### config.mk
export PLATFORM = ihp-sg13g2
export DESIGN_NAME = alu_issue_wb
export DESIGN_NICKNAME = d
export VERILOG_FILES = /design/src/rtl/alu_issue_wb.sv
export SDC_FILE = /design/constraint.sdc
export NUM_CORES = 1
export LEC_CHECK = 0
export BUFFER_PORTS_ARGS = -buffer_cell sg13g2_buf_2
export CAP_MARGIN = 5
export CORE_ASPECT_RATIO = 1.1
export CORE_MARGIN = 22
export CORE_UTILIZATION = 51
export DETAILED_ROUTE_END_ITERATION = 16
export PLACE_DENSITY = 0.78
export SYNTH_ARGS = -nofsm -noshare
export SYNTH_HDL_FRONTEND = slang
export SYNTH_SLANG_ARGS = --single-unit
### constraint.sdc
create_clock -name clk -period 2 [get_ports clk]
set_input_delay 0.4 -clock clk [delete_from_list [all_inputs] [get_ports clk]]
set_output_delay 0.4 -clock clk [all_outputs]
set_load 0.02 [all_outputs]
### src/rtl/alu_issue_wb.sv
// Operand-issue / writeback sequencer around an external combinational 32-bit ALU.
// Instructions are taken one at a time, read from an 8x32 register file, condition-checked, executed and retired.
module alu_issue_wb #(
    parameter int NREG = 8,
    parameter int IMMW = 16
) (
    input  logic        clk,
    input  logic        rst_n,
    input  logic        in_valid,
    output logic        in_ready,
    input  logic [31:0] in_instr,
    output logic [3:0]  alu_cm,
    output logic [31:0] alu_num1,
    output logic [31:0] alu_num2,
    input  logic [31:0] alu_num3,
    input  logic [3:0]  alu_fl,
    output logic        done_valid,
    output logic        done_skipped,
    output logic [2:0]  done_rd,
    output logic [31:0] done_data,
    output logic [3:0]  flags,
    input  logic [2:0]  dbg_addr,
    output logic [31:0] dbg_data
);

    localparam int AW = $clog2(NREG);

    typedef enum logic [1:0] {
        S_IDLE = 2'd0,
        S_READ = 2'd1,
        S_EXEC = 2'd2,
        S_WB   = 2'd3
    } state_t;

    state_t      r_state;
    state_t      w_state_nxt;

    logic [31:0] r_instr;
    logic [31:0] r_opa;
    logic [31:0] r_opb;
    logic [3:0]  r_cmr;
    logic        r_exec;
    logic [31:0] r_res;
    logic [3:0]  r_fres;
    logic [3:0]  r_flags;
    logic [31:0] r_rf [NREG];
    logic        r_in_ready;
    logic        r_done_valid;
    logic        r_done_skipped;
    logic [2:0]  r_done_rd;
    logic [31:0] r_done_data;

    logic [3:0]    w_cond;
    logic [3:0]    w_cm;
    logic          w_s;
    logic          w_i;
    logic [AW-1:0] w_rd;
    logic [AW-1:0] w_rn;
    logic [AW-1:0] w_rm;
    logic [31:0]   w_imm;
    logic          w_cond_ok;

    // Condition field against flags {N,Z,C,V}; codes 8..15 always pass.
    function automatic logic cond_pass(input logic [3:0] cond, input logic [3:0] fl);
        logic ok;
        case (cond)
            4'd0:    ok = fl[2];
            4'd1:    ok = ~fl[2];
            4'd2:    ok = fl[1];
            4'd3:    ok = ~fl[1];
            4'd4:    ok = fl[3];
            4'd5:    ok = ~fl[3];
            4'd6:    ok = fl[0];
            4'd7:    ok = ~fl[0];
            default: ok = 1'b1;
        endcase
        return ok;
    endfunction

    assign w_cond    = r_instr[31:28];
    assign w_cm      = r_instr[27:24];
    assign w_s       = r_instr[23];
    assign w_i       = r_instr[22];
    assign w_rd      = r_instr[21:19];
    assign w_rn      = r_instr[18:16];
    assign w_rm      = r_instr[2:0];
    assign w_imm     = {{(32-IMMW){1'b0}}, r_instr[IMMW-1:0]};
    assign w_cond_ok = cond_pass(w_cond, r_flags);

    assign in_ready     = r_in_ready;
    assign alu_cm       = r_cmr;
    assign alu_num1     = r_opa;
    assign alu_num2     = r_opb;
    assign done_valid   = r_done_valid;
    assign done_skipped = r_done_skipped;
    assign done_rd      = r_done_rd;
    assign done_data    = r_done_data;
    assign flags        = r_flags;
    assign dbg_data     = r_rf[dbg_addr];

    // Next-state logic; a failed condition bypasses EXEC.
    always_comb begin
        w_state_nxt = r_state;
        case (r_state)
            S_IDLE: begin
                if (in_valid) begin
                    w_state_nxt = S_READ;
                end else begin
                    w_state_nxt = S_IDLE;
                end
            end
            S_READ: begin
                if (w_cond_ok) begin
                    w_state_nxt = S_EXEC;
                end else begin
                    w_state_nxt = S_WB;
                end
            end
            S_EXEC:  w_state_nxt = S_WB;
            S_WB:    w_state_nxt = S_IDLE;
            default: w_state_nxt = S_IDLE;
        endcase
    end

    // State register.
    always_ff @(posedge clk or negedge rst_n) begin
        if (!rst_n) begin
            r_state <= S_IDLE;
        end else begin
            r_state <= w_state_nxt;
        end
    end

    // Datapath, register file, flags and retire outputs.
    always_ff @(posedge clk or negedge rst_n) begin
        if (!rst_n) begin
            r_instr        <= 32'd0;
            r_opa          <= 32'd0;
            r_opb          <= 32'd0;
            r_cmr          <= 4'd0;
            r_exec         <= 1'b0;
            r_res          <= 32'd0;
            r_fres         <= 4'd0;
            r_flags        <= 4'd0;
            r_in_ready     <= 1'b1;
            r_done_valid   <= 1'b0;
            r_done_skipped <= 1'b0;
            r_done_rd      <= 3'd0;
            r_done_data    <= 32'd0;
            for (int i = 0; i < NREG; i++) begin
                r_rf[i] <= 32'd0;
            end
        end else begin
            r_in_ready     <= (w_state_nxt == S_IDLE);
            r_done_valid   <= 1'b0;
            r_done_skipped <= 1'b0;
            r_done_rd      <= 3'd0;
            r_done_data    <= 32'd0;
            case (r_state)
                S_IDLE: begin
                    if (in_valid) begin
                        r_instr <= in_instr;
                    end
                end
                S_READ: begin
                    // r_rf[0] is never written, so r0 reads as zero without special-casing.
                    r_opa  <= r_rf[w_rn];
                    r_opb  <= w_i ? w_imm : r_rf[w_rm];
                    r_cmr  <= w_cm;
                    r_exec <= w_cond_ok;
                    if (!w_cond_ok) begin
                        r_done_valid   <= 1'b1;
                        r_done_skipped <= 1'b1;
                        r_done_rd      <= w_rd;
                    end
                end
                S_EXEC: begin
                    r_res        <= alu_num3;
                    r_fres       <= alu_fl;
                    r_done_valid <= 1'b1;
                    r_done_rd    <= w_rd;
                    r_done_data  <= alu_num3;
                end
                S_WB: begin
                    if (r_exec) begin
                        if (w_rd != {AW{1'b0}}) begin
                            r_rf[w_rd] <= r_res;
                        end
                        if (w_s) begin
                            r_flags <= r_fres;
                        end
                    end
                end
                default: begin
                    r_exec <= 1'b0;
                end
            endcase
        end
    end

endmodule

==> results.sh, run 1 <==
export IMPL_final_area_sq_mm=0.0426
export IMPL_drc=0
export IMPL_worstPathMaxFanout=8
export IMPL_tritoncts="built"
export IMPL_grt_pass1_vias=15040
export IMPL_synth_area_sq_mm=0.0379
export IMPL_synthCells=1531
export IMPL_power_density_mw_per_mm2=834
export IMPL_required_ps=1600
export IMPL_yosysSeqAreaShare_pct=52.4
export IMPL_start_util_pct=51.4
export IMPL_wl_metal4_microns=3900
export IMPL_die_h_microns=330
export IMPL_finalNonFillerCells=1921
export IMPL_crit_type="in -> out"
export IMPL_setup_viol=0
export IMPL_dr_wl_metal3_microns=36000
export IMPL_cts_root_buf="buf_16"
export IMPL_path_cells="buf_2 > buf_1 > buf_1 > mux4_1 > inv_1 > a21oi_1 > buf_2"
export IMPL_p_total_mw=35.5
export IMPL_end_kind="output port"
export IMPL_core_sq_mm=0.0736
export IMPL_drv_cap=0
export IMPL_drtIter0Drc=1002
export IMPL_ys_types=29
export IMPL_port_buffers=215
export IMPL_grt_max_degree=9
export IMPL_metal2_length_microns=44000
export IMPL_hold_path_class="in -> reg"
export IMPL_synth_top_flop_cell="dfrbpq_1"
export IMPL_post_cts_resized=0
export IMPL_worstMarginPinSlew_ps=535
export IMPL_slew_viol_final=0
export IMPL_dieArea_sq_mm=0.100
export IMPL_status="completed"
export IMPL_ant_nets=0
export IMPL_rows=75
export IMPL_clkLatencyLatePin_ps=290
export IMPL_htreeDepth=3
export IMPL_ys_warn_count=1
export IMPL_critPathArrivalTime_ps=1410
export IMPL_slew_headroom_pct=78.6
export IMPL_antenna_found_initial=0
export IMPL_vdd_ir_drop_max_uv=16300
export IMPL_vias_per_cell=7.47
export IMPL_vias=14344
export IMPL_synth_top_cell_area_share_pct=52.4
export IMPL_layout_drive_gt1_share_pct=18.6
export IMPL_nets=1991
export IMPL_post_drt_wl_per_cell_microns=43.7
export IMPL_crit_path_start_kind="input port"
export IMPL_fin_crit_ps=1810
export IMPL_hold_viol=0
export IMPL_path_clk_slew_ps=20
export IMPL_die_w_microns=304
export IMPL_post_place_ws_ps=196
export IMPL_tns_ps=0
export IMPL_grt_remaining_overflow=0
export IMPL_cts_setup_buffers=0
export IMPL_max_freq_mhz=552
export IMPL_wl_microns=83900
export IMPL_synth_area_top_cells="dfrbpq_1, mux2_1, mux4_1, a221oi_1, buf_8"
export IMPL_dpl_cell_area_sq_mm=0.0396
export IMPL_cp_slowest_stage_delay_ps=260
export IMPL_taps=0
export IMPL_num_io_pins=216
export IMPL_p_leak_nw=2280
export IMPL_rsz0062_at_grt="false"
export IMPL_insertedDiodeCount=0
export IMPL_synth_nets=1605
export IMPL_cts_sinks=405
export IMPL_drv_fanout=0
export IMPL_crit_slowest_cell="buf_1"
export IMPL_synth_most_common_cell="dfrbpq_1"
export IMPL_cts_buffers_inserted=60
export IMPL_fin_skew_ps=10.9
export IMPL_hold_slack_ps=271
export IMPL_synth_area_per_cell_sq_um=24.7
export IMPL_setup_slack_ps=187
export IMPL_period_share_pct=90.7
export IMPL_placed_cells=1855
export IMPL_cts_path_max_buffers=3
export IMPL_synth_commonest_cells="dfrbpq_1, mux2_1, mux4_1"
export IMPL_gp_congestion=0.545
export IMPL_utilization_pct=57.9
export IMPL_drtPass1Iterations=5
export IMPL_place_hpwl_microns=62600
export IMPL_area_growth_pct=12.5
export IMPL_holdBufCountCts=0
export IMPL_track_usage_pct=10.8
export IMPL_synth_top_area_cell="dfrbpq_1"
export IMPL_synth_seq_cells=405
export IMPL_grt_pass1_wl_microns=124000
-- worst paths after layout --
check / startpoint / end / slack (ps) / cells after the start
worst min-delay path: alu_num3[9] / done_data[9] / 270 / 2
max in group asynchronous: rst_n / r_rf[35] / 870 / 4
min in group asynchronous: rst_n / r_rf[72] / 560 / 2
worst max-delay path: dbg_addr[2] / dbg_data[26] / 190 / 7
worst min register to register: alu_num2[3] / alu_num2[3] / 300 / 2
worst max register to register: r_instr[0] / alu_num2[7] / 260 / 5
-- report_power, final --
| group | internal [mW] | switching, mW |
|---|---|---|
| combinational | 5.76 | 4.69 |
| clock | 4.75 | 2.42 |
| sequential | 15.6 | 2.30 |
| total | 26.1 | 9.40 |
-- sequential cells by signal, indices dropped and copies added, names as in the netlist --
| signal | flops |
|---|---|
| r_rf | 224 |
| alu_num1 | 32 |
| alu_num2 | 32 |
| done_data | 32 |
| r_instr | 32 |
| r_res | 32 |
| alu_cm | 4 |
| flags | 4 |
| r_fres | 4 |
| done_rd | 3 |
| r_state | 2 |
| done_skipped | 1 |
| done_valid | 1 |
| in_ready | 1 |
| r_exec | 1 |
-- cell usage in the layout, fill, tap and decap left out --
cell type,netlist,layout
nor3_1,18,18
nor2b_2,2,2
buf_8,36,11
and2_1,32,32
nor2_2,4,4
inv_1,48,48
mux2_1,396,396
o21ai_1,43,43
nand2_1,58,58
nor3_2,4,4
buf_16,12,65
or3_1,1,1
a21oi_1,35,35
nand2b_1,6,6
nand3_1,3,3
buf_2,47,256
xnor2_1,2,2
nand4_1,2,2
nor2b_1,23,23
a22oi_1,47,47
buf_4,26,14
buf_1,54,219
or2_1,1,1
a21o_1,62,62
a221oi_1,62,62
nand2b_2,2,2
dfrbpq_1,405,405
nor2_1,4,4
mux4_1,96,96
-- cell type report --
type                       instances  area, sq um
timing repair buffer             499         4350
sequential                       405        19800
clock buffer                      66         2970
fill                            3514        31000
inverter                          48          261
multi-input combinational        903        15200
-- logic make-up after synthesis --
family | count (synthesis) | synth area share [%]
AO/OA/AOI/OAI | 249 | 7.67
AND/OR/NAND/NOR | 160 | 3.70
buffers and inverters | 223 | 7.53
flip-flops | 405 | 52.4
XOR/XNOR | 2 | 0.0767
multiplexers | 492 | 28.6
-- worst max-delay path, delay by kind of cell --
family                 cells  cell delay (ps)
muxes                      1              200
AOI/OAI and AO/OA          1               60
buffers and inverters      5              750
-- routing by layer --
layer / vias to the layer above / track usage (%) / share of wire (%)
Metal1: 6878 / - / -
Metal2: 6976 / 27.7 / 52
Metal3: 488 / 16.1 / 43
Metal4: 2 / 0.704 / 4.6
Metal5: - / 0 / 0
No activity file was read; power rests on OpenSTA's default activity.
==> run 2: changes to the inputs <==
Settings changed: ABC_AREA set to 1, PLACE_DENSITY 0.78 to 0.77.
==> results.sh, run 2 <==
export IMPL_status="completed"
export IMPL_num_io_pins=216
export IMPL_p_leak_nw=2230
export IMPL_cts_root_buf="buf_16"
export IMPL_synth_area_sq_mm=0.0391
export IMPL_worstMarginPinSlew_ps=606
export IMPL_tritoncts="built"
export IMPL_area_growth_pct=13.3
export IMPL_die_h_microns=334
export IMPL_slew_viol_final=0
export IMPL_cts_sinks=405
export IMPL_critPathBufInv=3
export IMPL_p_int_mw=25.1
export IMPL_antenna_found_initial=0
export IMPL_drtIter0Drc=1821
export IMPL_rows=76
export IMPL_crit_path_start_kind="flip-flop"
export IMPL_ys_warn_count=1
export IMPL_hold_slack_ps=277
export IMPL_final_area_sq_mm=0.0443
export IMPL_ys_types=26
export IMPL_taps=0
export IMPL_synth_top_flop_cell="dfrbpq_1"
export IMPL_insertedDiodeCount=0
export IMPL_cp_slowest_stage_delay_ps=530
export IMPL_r2r_end="alu_num1[13]"
export IMPL_track_usage_pct=12.3
export IMPL_wl_microns=98900
export IMPL_core_sq_mm=0.0757
export IMPL_port_buffers=215
export IMPL_hold_path_depth=2
export IMPL_fin_skew_ps=7.27
export IMPL_layout_drive_gt1_share_pct=11.2
export IMPL_synth_area_per_cell_sq_um=15.1
export IMPL_critPathArrivalTime_ps=2070
export IMPL_drv_cap=0
export IMPL_synth_area_top_cells="dfrbpq_1, o21ai_1, nand2_1, a21oi_1, nand3_1"
export IMPL_synth_seq_cells=405
export IMPL_cts_setup_buffers=0
export IMPL_final_cell_mix="nand2_1, o21ai_1, dfrbpq_1"
export IMPL_reg2reg_from="r_instr[18]"
export IMPL_cts_path_max_buffers=3
export IMPL_hold_viol=0
export IMPL_crit_slowest_cell="nor2_1"
export IMPL_pwr_share_comb_pct=31.5
export IMPL_p_seq_share_pct=49.1
export IMPL_end_kind="flip-flop"
export IMPL_critPathLaunch="r_instr[18]"
export IMPL_slew_headroom_pct=75.8
export IMPL_p_clk_share_pct=19.4
export IMPL_setup_viol=0
export IMPL_synth_nets=2667
export IMPL_start_util_pct=51.6
export IMPL_grt_max_degree=9
export IMPL_r2r_slack_ps=100
export IMPL_holdBufCountCts=0
export IMPL_vias_per_cell=6.83
export IMPL_grt_remaining_overflow=0
export IMPL_r2r_cells=8
export IMPL_largest_reg_flops=224
export IMPL_clkLatencyLatePin_ps=290
export IMPL_grt_pass1_vias=19833
export IMPL_dpl_cell_area_sq_mm=0.0413
export IMPL_path_delay_family="simple AND/OR/NAND/NOR gates"
export IMPL_regMostFlops="r_rf"
export IMPL_die_w_microns=308
export IMPL_yosysSeqAreaShare_pct=50.8
export IMPL_hold_path_class="in -> reg"
export IMPL_max_freq_mhz=525
export IMPL_htreeDepth=3
export IMPL_mostFrequentLayoutCell="nand2_1"
export IMPL_hold_end="done_data[23]"
export IMPL_dieArea_sq_mm=0.103
export IMPL_post_cts_resized=0
export IMPL_worstPathMaxFanout=8
export IMPL_path_cells="inv_1 > nor2_1 > buf_2 > buf_2 > a22oi_1 > nand2_1 > nand3_1 > nand2_1"
export IMPL_required_ps=2160
export IMPL_tns_ps=0
export IMPL_rsz0062_at_grt="false"
export IMPL_synth_top_cell_area_share_pct=50.8
export IMPL_grt_pass1_wl_microns=148000
export IMPL_drtPass1Iterations=7
export IMPL_drv_fanout=0
export IMPL_p_sw_mw=12.1
export IMPL_path_clk_slew_ps=30
export IMPL_post_drt_wl_per_cell_microns=32.4
export IMPL_place_hpwl_microns=77500
export IMPL_fin_crit_ps=1900
export IMPL_hp_start="alu_num3[23]"
export IMPL_nets=3122
export IMPL_power_density_mw_per_mm2=839
export IMPL_drc=0
export IMPL_period_share_pct=95.2
export IMPL_synthCells=2593
export IMPL_synth_top_area_cell="dfrbpq_1"
export IMPL_swShare_pct=32.4
export IMPL_vdd_ir_drop_max_uv=24700
export IMPL_ant_nets=0
export IMPL_cts_buffers_inserted=60
export IMPL_synth_commonest_cells="nand2_1, o21ai_1, dfrbpq_1"
export IMPL_vias=20835
export IMPL_crit_type="reg -> reg"
export IMPL_synth_most_common_cell="nand2_1"
export IMPL_gp_congestion=0.539
==> run 2: area by class of cell <==
type,instances,area [sq um]
clock buffers,66,2970
fillers,4039,31400
inverters,196,1090
multi-input cells,1784,15500
flip-flops and latches,405,19800
repair buffers,601,4930
==> run 2: metal layers <==
metal | up-vias | part of all wire, % | track usage (%) | routed length [microns]
Metal1 | 9888 | - | - | -
Metal2 | 9617 | 49 | 31.4 | 48700
Metal3 | 1278 | 41 | 17.9 | 40400
Metal4 | 52 | 9.5 | 1.32 | 9400
Metal5 | - | 0.34 | 0 | 336
==> run 2: power groups by stage <==
stage               clock, mW  combinational, mW  sequential (mW)
finish                   7.20               11.7             18.3
floorplan                   0               7.54             18.1
CTS                      7.22               11.6             18.2
detailed placement          0               11.5             18.3
global route             7.49               12.9             18.5
global placement            0               11.1             18.2
==> run 2: metrics by stage <==
| stage | setup WS, ps | std cells | utilization, % | total power, mW |
|---|---|---|---|---|
| finish | 96.8 | 3052 | 58.5 | 37.2 |
| global route | 4.87 | 3052 | 58.5 | 38.9 |
| CTS | 141 | 3052 | 58.5 | 37.0 |
| detailed placement | 145 | 2986 | 54.6 | 29.8 |
| global placement | 181 | 2986 | 54.6 | 29.3 |
| floorplan | 521 | 2593 | - | 25.6 |
==> run 2: worst max-delay path by stage <==
stage                         to  slack (ps)  cells past startpoint
floorplan           dbg_data[20]         520                      7
global placement    dbg_data[22]         180                      9
detailed placement  dbg_data[23]         140                      9
CTS                 dbg_data[27]         140                      9
global route         alu_num1[6]           5                      8
finish              alu_num1[13]         100                      8
==> run 2: cells by family (layout without fill, tap and decap cells) <==
group | count (synthesis) | count (layout) | synth area share (%)
AO/OA/AOI/OAI | 823 | 823 | 19.9
buffers and inverters | 404 | 863 | 9.67
flip-flops | 405 | 405 | 50.8
multiplexers | 24 | 24 | 1.11
AND/OR/NAND/NOR | 937 | 937 | 18.5
==> run 3: changes to the inputs <==
Settings changed: BUFFER_PORTS_ARGS -buffer_cell sg13g2_buf_2 to -buffer_cell sg13g2_buf_4, SETUP_SLACK_MARGIN set to 0.05.
==> results.sh, run 3 (synthesis gave the netlist of run 2 again) <==
export IMPL_insertedDiodeCount=0
export IMPL_die_w_microns=308
export IMPL_swShare_pct=32.1
export IMPL_die_h_microns=334
export IMPL_htreeDepth=3
export IMPL_required_ps=1600
export IMPL_final_area_sq_mm=0.0455
export IMPL_area_growth_pct=16.3
export IMPL_end_kind="output port"
export IMPL_dpl_cell_area_sq_mm=0.0425
export IMPL_cts_sinks=405
export IMPL_dieArea_sq_mm=0.103
export IMPL_grt_pass1_wl_microns=147000
export IMPL_path_clk_slew_ps=30
export IMPL_worstMarginPinSlew_ps=460
export IMPL_wl_microns=98500
export IMPL_setup_viol=0
export IMPL_core_sq_mm=0.0757
export IMPL_drv_cap=0
export IMPL_start_util_pct=51.6
export IMPL_worstPathMaxFanout=8
export IMPL_setup_slack_ps=145
export IMPL_p_int_mw=25.6
export IMPL_fin_skew_ps=9.19
export IMPL_drtPass1Iterations=5
export IMPL_crit_slowest_cell="buf_1"
export IMPL_p_clk_share_pct=19.1
export IMPL_hold_viol=0
export IMPL_period_share_pct=92.7
export IMPL_p_leak_nw=2200
export IMPL_post_drt_wl_per_cell_microns=32.3
export IMPL_slew_viol_final=0
export IMPL_critPathArrivalTime_ps=1450
export IMPL_cts_path_max_buffers=3
export IMPL_pwr_share_comb_pct=32.3
export IMPL_port_buffers=215
export IMPL_path_delay_family="buffers and inverters"
export IMPL_rsz0062_at_grt="false"
export IMPL_regMostFlops="r_rf"
export IMPL_metal2_length_microns=47800
export IMPL_drv_fanout=0
export IMPL_drc=0
export IMPL_p_total_mw=37.6
export IMPL_layout_drive_gt1_share_pct=11.0
export IMPL_status="completed"
export IMPL_wl_metal4_microns=9360
export IMPL_rows=76
export IMPL_crit_type="in -> out"
export IMPL_track_usage_pct=12.2
export IMPL_nFillCells=3924
export IMPL_cts_setup_buffers=0
export IMPL_final_cell_mix="nand2_1, o21ai_1, dfrbpq_1"
export IMPL_mostFrequentLayoutCell="nand2_1"
export IMPL_grt_remaining_overflow=0
export IMPL_antenna_found_initial=0
export IMPL_vias_per_cell=6.87
export IMPL_post_place_ws_ps=172
export IMPL_gp_congestion=0.544
export IMPL_max_freq_mhz=539
export IMPL_slew_headroom_pct=81.6
export IMPL_tns_ps=0
export IMPL_critPathBufInv=5
export IMPL_taps=0
export IMPL_cp_slowest_stage_delay_ps=200
export IMPL_ant_nets=0
export IMPL_fin_crit_ps=1850
export IMPL_power_density_mw_per_mm2=828
export IMPL_num_io_pins=216
export IMPL_place_hpwl_microns=76900
export IMPL_path_cells="buf_4 > inv_2 > nand2_1 > buf_2 > buf_1 > nor2_1 > nor2_1 > a22oi_1 > buf_4"
export IMPL_dr_wl_metal3_microns=40900
export IMPL_p_sw_mw=12.1
export IMPL_clkLatencyLatePin_ps=290
export IMPL_vias=21001
export IMPL_utilization_pct=60.1
export IMPL_cts_root_buf="buf_16"
export IMPL_largest_reg_flops=224
export IMPL_p_seq_share_pct=48.6
export IMPL_nets=3125
export IMPL_top_layer="Metal5"
export IMPL_crit_path_start_kind="input port"
export IMPL_cts_buffers_inserted=60
export IMPL_grt_max_degree=9
export IMPL_drtIter0Drc=1535
export IMPL_vdd_ir_drop_max_uv=19800
export IMPL_tritoncts="built"
export IMPL_grt_pass1_vias=19980
export IMPL_hold_path_class="in -> reg"
## run 3: cell types whose count changed in the layout (fill, tap and decap cells not counted), sizes merged
cell and delta:
buf +3
## run 3: area by class of cell
class / count / area, sq um / area share (%)
clock buffers: 66 / 2970 / 6.54
inverters: 196 / 1090 / 2.40
multi-input cells: 1784 / 15500 / 34.0
flip-flops and latches: 405 / 19800 / 43.6
repair buffers: 604 / 6090 / 13.4
## run 3: repair_timing
item | CTS | global route
hold endpoints to repair | 0 | 0
hold buffers | 0 | 0
setup endpoints to repair | 0 | 1
resized for setup | 0 | 1
## run 3: final timing paths
path	startpoint	to	slack, ps	depth (start not counted)
worst min register to register	r_rf[37]	r_rf[37]	290	2
worst max register to register	r_instr[18]	alu_num1[0]	250	8
worst min-delay path	alu_num3[22]	done_data[22]	280	2
worst max-delay path	dbg_addr[0]	dbg_data[21]	150	9
max in group asynchronous	rst_n	r_rf[220]	1020	4
min in group asynchronous	rst_n	r_res[25]	530	3
## run 3: power by group through the flow
| stage | sequential [mW] | clock, mW | combinational, mW |
|---|---|---|---|
| 2_1_floorplan | 18.1 | 0 | 7.54 |
| 3_3_place_gp | 18.2 | 0 | 11.5 |
| 3_5_place_dp | 18.3 | 0 | 11.9 |
| 4_1_cts | 18.3 | 7.22 | 12.0 |
| 5_1_grt | 18.6 | 7.50 | 13.4 |
| 6_report | 18.3 | 7.21 | 12.1 |
## run 3: routing by layer
metal / up-vias / GRT usage [%]
Metal1: 9885 / -
Metal2: 9755 / 30.9
Metal3: 1312 / 18.1
Metal4: 49 / 1.30
Metal5: - / 0.0535
## run 3: metrics by stage
stage	std cells	hold slack, ps
global route	3055	218
detailed placement	2989	281
floorplan	2593	266
global placement	2989	278
CTS	3055	222
finish	3055	276
